$ cat src/rtl/imem_fetch_ctrl_if.sv
// Bus bundle between the fetch sequencer, the instruction memory and decode.
// master = fetch controller side, slave = memory/decode/control side.
interface imem_fetch_ctrl_if;
    logic [31:0] imem_addr;
    logic [31:0] imem_rdata;
    logic        inst_valid;
    logic        inst_ready;
    logic [31:0] inst_pc;
    logic [31:0] inst_data;
    logic        redirect_valid;
    logic [31:0] redirect_pc;
    logic        halt_req;
    logic        halt_ack;
    logic        fetch_fault;

    modport master (
        output imem_addr,
        input  imem_rdata,
        output inst_valid,
        input  inst_ready,
        output inst_pc,
        output inst_data,
        input  redirect_valid,
        input  redirect_pc,
        input  halt_req,
        output halt_ack,
        output fetch_fault
    );

    modport slave (
        input  imem_addr,
        output imem_rdata,
        input  inst_valid,
        output inst_ready,
        input  inst_pc,
        input  inst_data,
        output redirect_valid,
        output redirect_pc,
        output halt_req,
        input  halt_ack,
        input  fetch_fault
    );
endinterface

$ cat src/rtl/imem_fetch_ctrl.sv
// Instruction fetch sequencer: PC, prefetch FIFO, redirect flush and halt.
// Optional misaligned-redirect trap enabled by defining FETCH_MISALIGN_TRAP_EN.
module imem_fetch_ctrl #(
    parameter logic [31:0] RESET_PC   = 32'h0000_0000,
    parameter int unsigned IMEM_BYTES = 1000,
    parameter int unsigned FIFO_DEPTH = 2
) (
    input  logic               clk,
    input  logic               reset,
    imem_fetch_ctrl_if.master  bus
);
    localparam int unsigned PTR_W    = $clog2(FIFO_DEPTH);
    localparam int unsigned CNT_W    = PTR_W + 1;
    localparam logic [CNT_W-1:0] FULL_CNT = CNT_W'(FIFO_DEPTH);
    localparam logic [31:0]      LAST_PC  = 32'(IMEM_BYTES - 4);

    typedef enum logic [1:0] {
        RUN,
        HALT
`ifdef FETCH_MISALIGN_TRAP_EN
        , FAULT
`endif
    } state_t;

    state_t             state, state_n;
    logic [31:0]        fetch_pc, fetch_pc_n;
    logic [31:0]        pc_inc, next_pc;
    logic [31:0]        target;
    logic               misaligned;
    logic [PTR_W-1:0]   rd_ptr, wr_ptr;
    logic [CNT_W-1:0]   count, count_n;
    logic               halt_ack_q, halt_ack_n;
    logic               push, pop, flush, full, inst_valid;
    logic [31:0]        pc_q   [FIFO_DEPTH];
    logic [31:0]        data_q [FIFO_DEPTH];

    assign pc_inc  = fetch_pc + 32'd4;
    assign next_pc = (pc_inc > LAST_PC) ? '0 : pc_inc;

`ifdef FETCH_MISALIGN_TRAP_EN
    assign target          = bus.redirect_pc;
    assign misaligned      = |bus.redirect_pc[1:0];
    assign bus.fetch_fault = (state == FAULT);
`else
    logic [1:0] unused_pc_lsb;
    assign unused_pc_lsb   = bus.redirect_pc[1:0];
    assign target          = {bus.redirect_pc[31:2], 2'b00};
    assign misaligned      = 1'b0;
    assign bus.fetch_fault = 1'b0;
`endif

    assign full          = (count == FULL_CNT);
    assign inst_valid    = (count != '0);
    assign pop           = inst_valid & bus.inst_ready;
    assign bus.inst_valid = inst_valid;
    assign bus.inst_pc   = inst_valid ? pc_q[rd_ptr]   : '0;
    assign bus.inst_data = inst_valid ? data_q[rd_ptr] : '0;
    assign bus.imem_addr = fetch_pc;
    assign bus.halt_ack  = halt_ack_q;

    always_comb begin
        state_n    = state;
        fetch_pc_n = fetch_pc;
        push       = 1'b0;
        flush      = 1'b0;
        if (bus.redirect_valid) begin
            flush      = 1'b1;
            fetch_pc_n = target;
            if (misaligned) begin
`ifdef FETCH_MISALIGN_TRAP_EN
                state_n = FAULT;
`endif
            end else if (state == HALT && bus.halt_req) begin
                state_n = HALT;
            end else begin
                state_n = RUN;
            end
        end else begin
            case (state)
                RUN: begin
                    // The cycle that raises halt_req is still a RUN cycle and may push.
                    if (bus.halt_req) state_n = HALT;
                    push = !full || pop;
                    if (push) fetch_pc_n = next_pc;
                end
                HALT: begin
                    if (!bus.halt_req) state_n = RUN;
                end
                default: state_n = state;
            endcase
        end

        if (flush) begin
            count_n = '0;
        end else begin
            case ({push, pop})
                2'b10:   count_n = count + CNT_W'(1);
                2'b01:   count_n = count - CNT_W'(1);
                default: count_n = count;
            endcase
        end
        // Registered, but computed from next state so it tracks HALT & empty exactly.
        halt_ack_n = (state_n == HALT) && (count_n == '0);
    end

    always_ff @(posedge clk) begin
        if (reset) begin
            state      <= RUN;
            fetch_pc   <= RESET_PC;
            rd_ptr     <= '0;
            wr_ptr     <= '0;
            count      <= '0;
            halt_ack_q <= 1'b0;
        end else begin
            state      <= state_n;
            fetch_pc   <= fetch_pc_n;
            count      <= count_n;
            halt_ack_q <= halt_ack_n;
            if (flush) begin
                rd_ptr <= '0;
                wr_ptr <= '0;
            end else begin
                if (push) wr_ptr <= wr_ptr + PTR_W'(1);
                if (pop)  rd_ptr <= rd_ptr + PTR_W'(1);
            end
        end
    end

    always_ff @(posedge clk) begin
        if (push) begin
            pc_q[wr_ptr]   <= fetch_pc;
            data_q[wr_ptr] <= bus.imem_rdata;
        end
    end
endmodule

$ cat src/flat_wrapper.sv
// flat-port wrapper written by rule: the top's interface ports become plain ports
module imem_fetch_ctrl_flat 
#(
    parameter logic [31:0] RESET_PC   = 32'h0000_0000,
    parameter int unsigned IMEM_BYTES = 1000,
    parameter int unsigned FIFO_DEPTH = 2
)
  (clk, reset, bus_imem_addr, bus_imem_rdata, bus_inst_valid, bus_inst_ready, bus_inst_pc, bus_inst_data, bus_redirect_valid, bus_redirect_pc, bus_halt_req, bus_halt_ack, bus_fetch_fault);
  imem_fetch_ctrl_if bus_i ();
  input  logic clk;
  input  logic reset;
  output wire logic [$bits(bus_i.imem_addr)-1:0] bus_imem_addr;
  input wire logic [$bits(bus_i.imem_rdata)-1:0] bus_imem_rdata;
  output wire logic [$bits(bus_i.inst_valid)-1:0] bus_inst_valid;
  input wire logic [$bits(bus_i.inst_ready)-1:0] bus_inst_ready;
  output wire logic [$bits(bus_i.inst_pc)-1:0] bus_inst_pc;
  output wire logic [$bits(bus_i.inst_data)-1:0] bus_inst_data;
  input wire logic [$bits(bus_i.redirect_valid)-1:0] bus_redirect_valid;
  input wire logic [$bits(bus_i.redirect_pc)-1:0] bus_redirect_pc;
  input wire logic [$bits(bus_i.halt_req)-1:0] bus_halt_req;
  output wire logic [$bits(bus_i.halt_ack)-1:0] bus_halt_ack;
  output wire logic [$bits(bus_i.fetch_fault)-1:0] bus_fetch_fault;
  assign bus_imem_addr = bus_i.imem_addr;
  assign bus_i.imem_rdata = bus_imem_rdata;
  assign bus_inst_valid = bus_i.inst_valid;
  assign bus_i.inst_ready = bus_inst_ready;
  assign bus_inst_pc = bus_i.inst_pc;
  assign bus_inst_data = bus_i.inst_data;
  assign bus_i.redirect_valid = bus_redirect_valid;
  assign bus_i.redirect_pc = bus_redirect_pc;
  assign bus_i.halt_req = bus_halt_req;
  assign bus_halt_ack = bus_i.halt_ack;
  assign bus_fetch_fault = bus_i.fetch_fault;
  imem_fetch_ctrl #(.RESET_PC(RESET_PC), .IMEM_BYTES(IMEM_BYTES), .FIFO_DEPTH(FIFO_DEPTH)) u_core (.clk(clk), .reset(reset), .bus(bus_i));
endmodule
$ cat config.mk
export PLATFORM = ihp-sg13g2
export DESIGN_NAME = imem_fetch_ctrl_flat
export DESIGN_NICKNAME = d
export VERILOG_FILES = /design/src/rtl/imem_fetch_ctrl_if.sv /design/src/rtl/imem_fetch_ctrl.sv /design/src/flat_wrapper.sv
export SDC_FILE = /design/constraint.sdc
export NUM_CORES = 1
export LEC_CHECK = 0
export ABC_AREA = 1
export BUFFER_PORTS_ARGS = -buffer_cell sg13g2_buf_2
export CAP_MARGIN = 30
export CORE_MARGIN = 35
export CORE_UTILIZATION = 50
export CTS_CLUSTER_SIZE = 7
export DETAILED_ROUTE_END_ITERATION = 16
export GPL_TIMING_DRIVEN = 0
export PLACE_DENSITY = 0.75
export SLEW_MARGIN = 20
export SYNTH_ARGS = -nofsm -noshare
export SYNTH_HDL_FRONTEND = slang
export SYNTH_SLANG_ARGS = --single-unit
$ cat constraint.sdc
create_clock -name clk -period 2.4 [get_ports clk]
set_input_delay 0.24 -clock clk [delete_from_list [all_inputs] [get_ports clk]]
set_output_delay 0.24 -clock clk [all_outputs]
set_load 0.05 [all_outputs]
==> results of run 1 <==
registers in the layout (all words and copies together) (netlist names), named ones only:
name                  flops
u_core.data_q            64
u_core.state              2
u_core.rd_ptr             1
u_core.bus.imem_addr     32
u_core.count              2
u_core.pc_q              64
u_core.bus.halt_ack       1
u_core.wr_ptr             1
worst min-delay path by stage:
stage / to / slack [ns]
global route: u_core.data_q[1][9]$_DFFE_PP_ / 0.005
CTS: u_core.data_q[1][17]$_DFFE_PP_ / 0.0001
floorplan: flip-flop / 0.26
detailed placement: u_core.pc_q[0][3]$_DFFE_PP_ / 0.28
global placement: u_core.rd_ptr$_SDFFE_PP0P_ / 0.27
finish: u_core.data_q[1][3]$_DFFE_PP_ / 0.04
logic make-up (layout without fill, tap and decap cells):
kind of cell | Yosys count | count (layout) | share of synthesized area, %
flops | 168 | 168 | 57.4
other cells | 2 | 169 | 0.101
mux | 19 | 19 | 2.40
compound gates | 287 | 287 | 18.6
buf+inv | 187 | 469 | 8.82
xor+xnor | 3 | 3 | 0.304
simple gates | 224 | 224 | 12.4
worst min-delay path, delay by kind of cell:
kind / cells / cell delay [ns]
simple gates: 1 / 0.04
compound gates: 1 / 0.04
buf+inv: 1 / 0.06
final cells by class:
cell class,count,area [um2],area share [%]
sequential,168,8230,43.2
multi-input combinational,533,4830,25.3
timing repair buffer,225,1960,10.3
clock buffer,49,1500,7.89
tie,169,1230,6.44
inverter,126,688,3.61
buffer,61,577,3.03
clock inverter,8,43.5,0.228
report_power, final:
part / internal [mW] / switching, mW
logic: 0.295 / 0.586
clock network: 1.99 / 0.921
registers: 4.29 / 0.107
per-layer routing:
layer   global-route usage, %  vias to the layer above  wire (um)
Metal1                      -                     3789          -
Metal3                   14.1                      165      17200
Metal2                   20.0                     3135      18700
Metal4                 0.0744                        0       1020
Metal5                      0                        -          0
stage by stage:
stage	instances	power, mW
finish	1339	8.19
global route	1339	8.46
CTS	1338	8.22
detailed placement	1278	5.30
global placement	1219	5.23
floorplan	1057	4.98
cell usage in the layout, fill, tap and decap left out:
master / count
o21ai_1: 178
buf_2: 169
dfrbpq_1: 168
tiehi: 168
inv_1: 133
nand2_1: 127
buf_1: 100
a21oi_1: 78
nor2_1: 45
buf_8: 36
a22oi_1: 30
mux2_1: 19
buf_16: 16
nand3_1: 13
nand4_1: 11
buf_4: 10
nor3_1: 10
nor2_2: 6
nand2_2: 6
dlygate4sd3_1: 4
xnor2_1: 3
inv_2: 1
nor4_1: 1
nor3_2: 1
nor2b_1: 1
nand2b_1: 1
nand3b_1: 1
a21oi_2: 1
and2_1: 1
tielo: 1
what timing repair did:
| item | 4_1_cts | 5_1_grt |
|---|---|---|
| setup endpoints to repair | 0 | 0 |
| hold buffers | 3 | 1 |
| endpoints found under the hold margin | 3 | 1 |
| setup buffers | 0 | 0 |
==> flow_summary_export.csv, run 1 <==
group,metric,value,unit
timing,rsz0062_at_grt,"no",
grt,grt_pass1_vias,7504,
yosys,synth_cell_types,28,
routing,firstDrtPassIters,4,
timing,hold_viol_final,0,
yosys,synth_area,14300,um2
yosys,yosys_warnings,1,
power_and_ir_drop,vdd_ir_drop_max,9000,uV
timing,maxSlewHeadroom,88.8,%
worst_hold_path,hp-start,"bus_imem_rdata[3]",
timing,drv_slew,0,
worst_setup_path,rrSetupSlack,0.43,ns
timing,finalSetupTns,0,ns
place,gp_congestion,0.566,
die,die_x,239,um
clock_network,cts.repair.resized,0,
routing,vias,7089,
worst_setup_path,slowest_delay,0.26,ns
job,max_cap_violations,0,
clock_network,cts_num_sinks,168,
clock_network,insertion_delay,0.37,ns
final_layout,final.fill_count,1412,
die,ioPinCount,168,
yosys,synth_ff_type,"dfrbpq_1",
yosys,postSynthAreaPerCell,16.1,um2
worst_setup_path,critPathLaunchType,"flip-flop",
grt,overflow,0,
worst_setup_path,cp_num_cells,9,
place,dpl-instance-area,17400,um2
timing,setup_slack,0.336,ns
worst_hold_path,hold_depth,3,
final_layout,fin_nets,1402,
worst_setup_path,r2r_start,"u_core.count[0]$_SDFF_PP0_",
worst_setup_path,crit_path_top_delay_cell,"buf_1",
status,status,"finished, violations left",
final_layout,syn_to_final_growth,32.9,%
clock_network,htreeDepth,5,
timing,min_period,2.06,ns
grt,grt_pass1_wl,55100,um
die,start_util,51.0,%
worst_setup_path,critPathTopFamily,"buffers and inverters",
yosys,postSynthCellCount,890,
yosys,synth.area.top_cells,"dfrbpq_1, o21ai_1, nand2_1",
worst_setup_path,r2r_cells,12,
die,die_area,57300,um2
yosys,yosys.area.top_type,"dfrbpq_1",
routing,wirelength,37000,um
worst_setup_path,cpMostUsedCell,"buf_1",
timing,drv_fanout,1,
yosys,netlist.area_leader.share,57.4,%
yosys,synth_common_cells,"o21ai_1, dfrbpq_1, nand2_1",
routing,antenna_left,0,
final_layout,utilization,67.8,%
worst_setup_path,startpoint,"u_core.count[0]$_SDFF_PP0_",
place,io_buffers,162,
yosys,synth_seq_cells,168,
routing,drc,0,
worst_setup_path,required,2.16,ns
grt,antenna_found_initial,0,
final_layout,layout-drive-gt1-share,18.4,%
grt,grt_max_degree,17,
die,tap_cells,0,
worst_setup_path,critPathKind,"flip-flop to primary output",
worst_setup_path,crit_buf_inv,6,
die,die_h,239,um
timing,whs,0.0393,ns
timing,setup_viol,0,
routing,wl_per_cell,27.6,um
worst_setup_path,arrival,1.82,ns
place,place_ws,0.349,ns
power_and_ir_drop,power_density,430,nW/um2
power_and_ir_drop,p_leak,677,nW
clock_network,cts_root_buf,"buf_8",
grt,track_usage,8.42,%
worst_setup_path,path_max_fanout,8,
worst_setup_path,crit_chain,"nor2_1 > inv_1 > buf_1 > buf_1 > buf_1 > buf_1 > o21ai_1 > a21oi_1 > buf_2",
worst_setup_path,setup.worst_path.end,"bus_inst_pc[10]",
timing,period_share,86.0,%
clock_network,cts_tree,"done",
clock_network,cts_made_buffers,49,
clock_network,clockBufferDepth,3,
timing,tightest_slew,0.281,ns
worst_hold_path,hold_class,"input pin to flip-flop",
worst_setup_path,worst_r2r_endpoint,"u_core.data_q[0][4]$_DFFE_PP_",
final_layout,fin_area,19100,um2
timing,clock_skew,0.00735,ns
die,rows,44,
routing,drt_iter0_markers,288,
status,violations,"fanout limit",
yosys,ys_seq_area_share,57.4,%
place,dpl.hpwl,29300,um
routing,vias_per_cell,5.29,
yosys,synth_most_common_cell,"o21ai_1",
clock_network,path_clk_slew,0.03,ns
worst_setup_path,endpoint_kind,"primary output",
timing,max_freq,485,MHz
final_layout,n_antenna_cell,0,
die,core_area,28100,um2
Note: power is estimated with default switching activity, not from simulation.
==> run 2, diff against run 1 <==
--- a/config.mk
+++ b/config.mk
@@ -8,12 +8,12 @@
 export ABC_AREA = 1
 export BUFFER_PORTS_ARGS = -buffer_cell sg13g2_buf_2
 export CAP_MARGIN = 30
-export CORE_MARGIN = 35
 export CORE_UTILIZATION = 50
 export CTS_CLUSTER_SIZE = 7
 export DETAILED_ROUTE_END_ITERATION = 16
 export GPL_TIMING_DRIVEN = 0
 export PLACE_DENSITY = 0.75
+export REMOVE_ABC_BUFFERS = 1
 export SLEW_MARGIN = 20
 export SYNTH_ARGS = -nofsm -noshare
 export SYNTH_HDL_FRONTEND = slang
==> run 2 against run 1 <==
Against the previous run:
- the flow still finishes with violations (fanout limit)
- core utilization is 1.3 points lower
- die area is 27% lower
- critical endpoint is now u_core.data_q[1][31]$_DFFE_PP_
- largest cell class unchanged
- hold slack better by 0.00052 ns
- total power is 0.42% lower
- register-to-register slack better by 0.03 ns
- final cell count is 2.0% lower
- flip-flop and latch count stayed put
- critical path depth is 5 higher
- via count is 1.6% lower
==> flow_summary_export.csv, run 2 (synthesis gave the netlist of run 1 again) <==
group,metric,value,unit
status,status,"finished, violations left",
status,violations,"fanout limit",
die,start_util,51.0,%
timing,period_share,87.1,%
worst_setup_path,r2r_start,"u_core.count[0]$_SDFF_PP0_",
power_and_ir_drop,p_sw,1.60,mW
grt,overflow,0,
worst_hold_path,hp-start,"bus_imem_rdata[9]",
final_layout,utilization,66.5,%
die,ioPinCount,168,
final_layout,layout-drive-gt1-share,17.4,%
worst_setup_path,critPathKind,"input pin to flip-flop",
grt,track_usage,10.2,%
power_and_ir_drop,vdd_ir_drop_max,9220,uV
place,dpl-instance-area,17100,um2
power_and_ir_drop,pwr-share-comb,10.3,%
worst_hold_path,hold_class,"input pin to flip-flop",
timing,setup_slack,0.309,ns
routing,antenna_left,0,
power_and_ir_drop,report.power.total,8.15,mW
final_layout,syn_to_final_growth,30.4,%
clock_network,cts_made_buffers,49,
routing,vias,6974,
place,dpl.hpwl,24500,um
worst_setup_path,arrival,2.32,ns
routing,vias_per_cell,5.32,
timing,finalSetupTns,0,ns
power_and_ir_drop,seq_power_share,53.9,%
clock_network,cts_tree,"done",
routing,wl_per_cell,24.2,um
worst_setup_path,worst_r2r_endpoint,"u_core.data_q[1][31]$_DFFE_PP_",
worst_hold_path,hold_depth,3,
final_layout,stdcell_count,1312,
die,tap_cells,0,
place,gp_congestion,0.511,
clock_network,insertion_delay,0.37,ns
final_layout,n_antenna_cell,0,
clock_network,cts_root_buf,"buf_8",
power_and_ir_drop,power.internal,6.55,mW
timing,drv_fanout,1,
worst_setup_path,required,2.63,ns
clock_network,path_clk_slew,0.03,ns
place,io_buffers,164,
grt,grt_pass1_wl,49100,um
routing,wirelength,31700,um
power_and_ir_drop,clock_power_share,35.8,%
clock_network,cts_hold_buf,0,
power_and_ir_drop,power_density,436,nW/um2
routing,firstDrtPassIters,4,
clock_network,clockBufferDepth,3,
grt,antenna_found_initial,0,
clock_network,post-cts-setup-buffers,0,
timing,setup_viol,0,
power_and_ir_drop,netSwitchingFraction,19.7,%
worst_hold_path,min_to,"u_core.data_q[1][9]$_DFFE_PP_",
timing,drv_slew,0,
grt,grt_max_degree,17,
timing,rsz0062_at_grt,"no",
worst_setup_path,r2r_cells,13,
clock_network,cts_num_sinks,168,
timing,max_freq,478,MHz
timing,hold_viol_final,0,
place,place_ws,-0.0574,ns
timing,tightest_slew,0.275,ns
routing,drc,0,
power_and_ir_drop,p_leak,698,nW
final_layout,fin_nets,1375,
timing,maxSlewHeadroom,89.0,%
worst_setup_path,endpoint_kind,"flip-flop",
worst_setup_path,critPathLaunchType,"input pin",
timing,clock_skew,0.00747,ns
place,dp.cells,1255,
worst_setup_path,path_max_fanout,8,
die,die_x,204,um
final_layout,fin_area,18700,um2
timing,min_period,2.09,ns
worst_setup_path,rrSetupSlack,0.46,ns
grt,grt_pass1_vias,7195,
die,die_area,41700,um2
routing,drt_iter0_markers,325,
timing,whs,0.0398,ns
clock_network,cts.repair.resized,0,
job,max_cap_violations,0,
clock_network,htreeDepth,5,
die,core_area,28100,um2
die,die_h,204,um
final_layout,most-common-layout-cells,"o21ai_1, dfrbpq_1, tiehi, buf_2, inv_1",
final_layout,final_common_cell,"o21ai_1",
die,rows,44,
-- run 2: cell types whose count changed in the layout (fill, tap and decap cells not counted), sizes merged --
| cell | previous run | this run |
|---|---|---|
| buf | 331 | 308 |
| dlygate4sd3 | 4 | 0 |
-- run 2: layout make-up --
type	count	area [um2]
tie cells	169	1230
repair buffers	259	2180
fillers	1409	9410
clock inverters	8	43.5
multi-input cells	533	4830
flip-flops and latches	168	8230
clock buffers	49	1500
inverters	126	688
-- run 2: worst max-delay path by stage --
| stage | from | end | slack (ns) | cells past startpoint |
|---|---|---|---|---|
| after global routing | u_core.count[0]$_SDFF_PP0_ | bus_inst_pc[13] | 0.08 | 8 |
| after detailed placement | bus_redirect_valid | u_core.data_q[1][31]$_DFFE_PP_ | -0.06 | 14 |
| final | bus_redirect_valid | u_core.data_q[1][31]$_DFFE_PP_ | 0.31 | 14 |
| after CTS | u_core.count[0]$_SDFF_PP0_ | bus_inst_pc[13] | 0.28 | 8 |
| after global placement | bus_redirect_valid | u_core.data_q[0][6]$_DFFE_PP_ | -2.08 | 4 |
| after floorplan | bus_inst_ready | u_core.data_q[0][0]$_DFFE_PP_ | -0.44 | 6 |
-- run 2: per-layer routing --
layer,vias to the layer above,wire length (um),track usage (%)
Metal5,-,17,0
Metal4,6,647,0
Metal3,114,14400,16.6
Metal2,3117,16700,25.0
Metal1,3737,-,-
-- run 2: critical path, stage by stage --
cell and delay [ns]:
buf_2 0.06, buf_1 0.17, buf_1 0.22, buf_1 0.21, nor2_1 0.13, buf_1 0.21, inv_1 0.08, nor2_2 0.12
buf_1 0.20, buf_1 0.16, buf_1 0.18, buf_1 0.21, nand2_1 0.08, o21ai_1 0.05
-- run 2: power by group through the flow --
stage | Combinational [mW] | Clock [mW] | Sequential (mW)
2_1_floorplan | 0.526 | 0 | 4.44
3_3_place_gp | 0.795 | 0 | 4.42
3_5_place_dp | 0.830 | 0 | 4.43
4_1_cts | 0.838 | 2.94 | 4.40
5_1_grt | 0.929 | 3.07 | 4.41
6_report | 0.838 | 2.92 | 4.39
==> run 3, diff against run 2 <==
--- a/config.mk
+++ b/config.mk
@@ -5,13 +5,13 @@
 export SDC_FILE = /design/constraint.sdc
 export NUM_CORES = 1
 export LEC_CHECK = 0
-export ABC_AREA = 1
 export BUFFER_PORTS_ARGS = -buffer_cell sg13g2_buf_2
 export CAP_MARGIN = 30
 export CORE_UTILIZATION = 50
 export CTS_CLUSTER_SIZE = 7
 export DETAILED_ROUTE_END_ITERATION = 16
 export GPL_TIMING_DRIVEN = 0
+export HOLD_SLACK_MARGIN = 0.12
 export PLACE_DENSITY = 0.75
 export REMOVE_ABC_BUFFERS = 1
 export SLEW_MARGIN = 20
==> run 3 against run 2 <==
Against the previous run:
- the flow still finishes with violations (fanout limit)
- via count down 5.7%
- die area up 2.2%
- critical path depth down 5
- flip-flop and latch count unchanged
- clock-buffer cell count unchanged
- area after synthesis up 2.6%
- critical path type is now flip-flop to flip-flop
- largest cell class unchanged
- highest routed layer is now Metal4
==> flow_summary_export.csv, run 3 <==
group,metric,value,unit
status,status,"finished, violations left",
status,violations,"fanout limit",
place,gp_congestion,0.513,
yosys,synth_common_cells,"dfrbpq_1, mux2_1, a21oi_1",
timing,hold_viol_final,0,
yosys,synth_mux_area_share,15.8,%
yosys,synth_area,14700,um2
yosys,synth_compound_area_share,8.86,%
clock_network,clockBufferDepth,3,
routing,wirelength,32700,um
grt,grt_pass1_vias,6928,
clock_network,post-cts-setup-buffers,0,
timing,maxSlewHeadroom,85.0,%
place,dp.cells,1108,
power_and_ir_drop,p_leak,722,nW
clock_network,cts_root_buf,"buf_8",
yosys,postSynthAreaPerCell,19.4,um2
die,ioPinCount,168,
routing,vias,6579,
timing,drv_slew,0,
timing,max_freq,462,MHz
worst_setup_path,required,2.65,ns
worst_setup_path,r2r_start,"u_core.state[1]$_SDFF_PP0_",
worst_setup_path,crit_chain,"or2_1 > a21o_1 > buf_1 > buf_1 > buf_1 > nor3_1 > buf_1 > buf_1 > mux2_1",
worst_setup_path,critPathLaunchType,"flip-flop",
final_layout,layout-drive-gt1-share,18.1,%
job,max_cap_violations,0,
grt,grt_max_degree,17,
grt,grt_pass1_wl,49500,um
worst_setup_path,critPathTopFamily,"buffers and inverters",
timing,min_period,2.17,ns
final_layout,stdcell_count,1220,
die,die_x,207,um
grt,overflow,0,
final_layout,fin_nets,1283,
final_layout,fin_area,19900,um2
routing,vias_per_cell,5.39,
timing,period_share,90.3,%
worst_setup_path,cpMostUsedCell,"buf_1",
worst_hold_path,hp-start,"bus_inst_ready",
clock_network,path_clk_slew,0.03,ns
yosys,yosys.area.top_type,"dfrbpq_1",
yosys,synth_ff_type,"dfrbpq_1",
worst_setup_path,path_max_fanout,8,
routing,wl_per_cell,26.8,um
place,dpl.hpwl,23700,um
timing,drv_fanout,1,
clock_network,insertion_delay,0.37,ns
grt,track_usage,10.2,%
routing,drc,0,
timing,setup_viol,0,
clock_network,cts_made_buffers,49,
worst_setup_path,endpoint_kind,"flip-flop",
yosys,synth-simple-area-share,14.7,%
final_layout,syn_to_final_growth,35.4,%
worst_setup_path,crit_buf_inv,5,
routing,firstDrtPassIters,4,
routing,drt_iter0_markers,285,
power_and_ir_drop,vdd_ir_drop_max,3670,uV
yosys,yosys_warnings,1,
final_layout,n_antenna_cell,0,
place,io_buffers,164,
yosys,synth.area.top_cells,"dfrbpq_1, mux2_1, a21oi_1",
grt,antenna_found_initial,0,
die,rows,45,
worst_setup_path,slowest_delay,0.29,ns
clock_network,htreeDepth,5,
yosys,ys_seq_area_share,56.0,%
power_and_ir_drop,power_density,411,nW/um2
die,tap_cells,0,
yosys,synth_xor_area_share,0.592,%
place,dpl-instance-area,17400,um2
timing,clock_skew,0.00761,ns
yosys,postSynthCellCount,760,
yosys,synth_comb_area_leader,"multiplexers",
yosys,netlist.area_leader.share,56.0,%
worst_setup_path,critPathKind,"flip-flop to flip-flop",
worst_setup_path,startpoint,"u_core.state[1]$_SDFF_PP0_",
yosys,synth_seq_cells,168,
clock_network,cts_num_sinks,168,
timing,tightest_slew,0.375,ns
worst_setup_path,arrival,2.41,ns
die,die_area,42600,um2
clock_network,cts_tree,"done",
final_layout,most-common-layout-cells,"buf_2, dfrbpq_1, tiehi, mux2_1, a21oi_1",
final_layout,final_common_cell,"buf_2",
routing,antenna_left,0,
timing,rsz0062_at_grt,"no",
die,die_h,207,um
worst_hold_path,hold_class,"input pin to flip-flop",
die,start_util,50.6,%
worst_setup_path,crit_path_top_delay_cell,"buf_1",
yosys,synth_most_common_cell,"dfrbpq_1",
die,core_area,29100,um2
yosys,synth_cell_types,30,
-- run 3: per-layer routing --
| layer | share of wire [%] | wire length (um) | up-vias | global-route usage (%) |
|---|---|---|---|---|
| Metal2 | 54 | 17700 | 3007 | 25.3 |
| Metal4 | 1.4 | 462 | 0 | 0.146 |
| Metal3 | 44 | 14500 | 72 | 16.4 |
| Metal1 | - | - | 3500 | - |
| Metal5 | 0 | 0 | - | 0 |
-- run 3: path summary, 6_finish.rpt --
check / depth (start not counted) / slack (ns) / endpoint
worst max-delay path: 9 / 0.23 / u_core.pc_q[1][4]$_DFFE_PP_
worst min-delay path: 4 / 0.15 / u_core.count[1]$_SDFF_PP0_
worst max register to register: 9 / 0.23 / u_core.pc_q[1][4]$_DFFE_PP_
worst min register to register: 1 / 0.32 / u_core.pc_q[1][7]$_DFFE_PP_
-- run 3: stage by stage --
step	setup WS, ns	setup TNS (ns)	util, %	hold slack (ns)	power (mW)
after detailed placement	-0.147	-1.44	60.0	0.310	5.22
after global routing	0.00959	0	68.5	0.144	8.42
after CTS	0.0332	0	68.4	0.134	8.18
after global placement	-4.39	-613.92	58.0	0.310	5.33
after floorplan	-1.91	-244.88	-	0.285	5.03
final	0.234	0	68.5	0.154	8.18
-- run 3: tightest hold or removal path, stage by stage --
cell and delay, ns:
buf_2 0.08, nor2_1 0.05, o21ai_1 0.08, nor3_1 0.03
-- run 3: timing repair --
action | 4_1_cts | 5_1_grt
endpoints found under the hold margin | 87 | 0
hold buffers | 55 | 0
endpoints found under the setup margin | 21 | 35
pin swaps | 0 | 0
gates resized for setup | 3 | 5
gates cloned | 0 | 0
-- run 3: cell families (layout without fill, tap and decap cells) --
family | count (synthesis) | after routing
AND/OR/NAND/NOR | 257 | 257
other | 2 | 169
XOR/XNOR | 6 | 6
flip-flops | 168 | 168
multiplexers | 128 | 128
buffers and inverters | 69 | 362
AO/OA/AOI/OAI | 130 | 130
-- run 3: layout make-up --
class                      count  area, um2
clock buffer                  49       1500
clock inverter                 8       43.5
fill                        1325       9160
inverter                       4       21.8
multi-input combinational    521       5890
sequential                   168       8230
tie                          169       1230
timing repair buffer         301       2990
-- run 3: report_power, final --
| part | switching (mW) | internal (mW) | total, mW |
|---|---|---|---|
| Clock | 0.922 | 1.99 | 2.91 |
| Sequential | 0.142 | 4.28 | 4.42 |
| Combinational | 0.436 | 0.411 | 0.846 |
| Total | 1.50 | 6.67 | 8.18 |
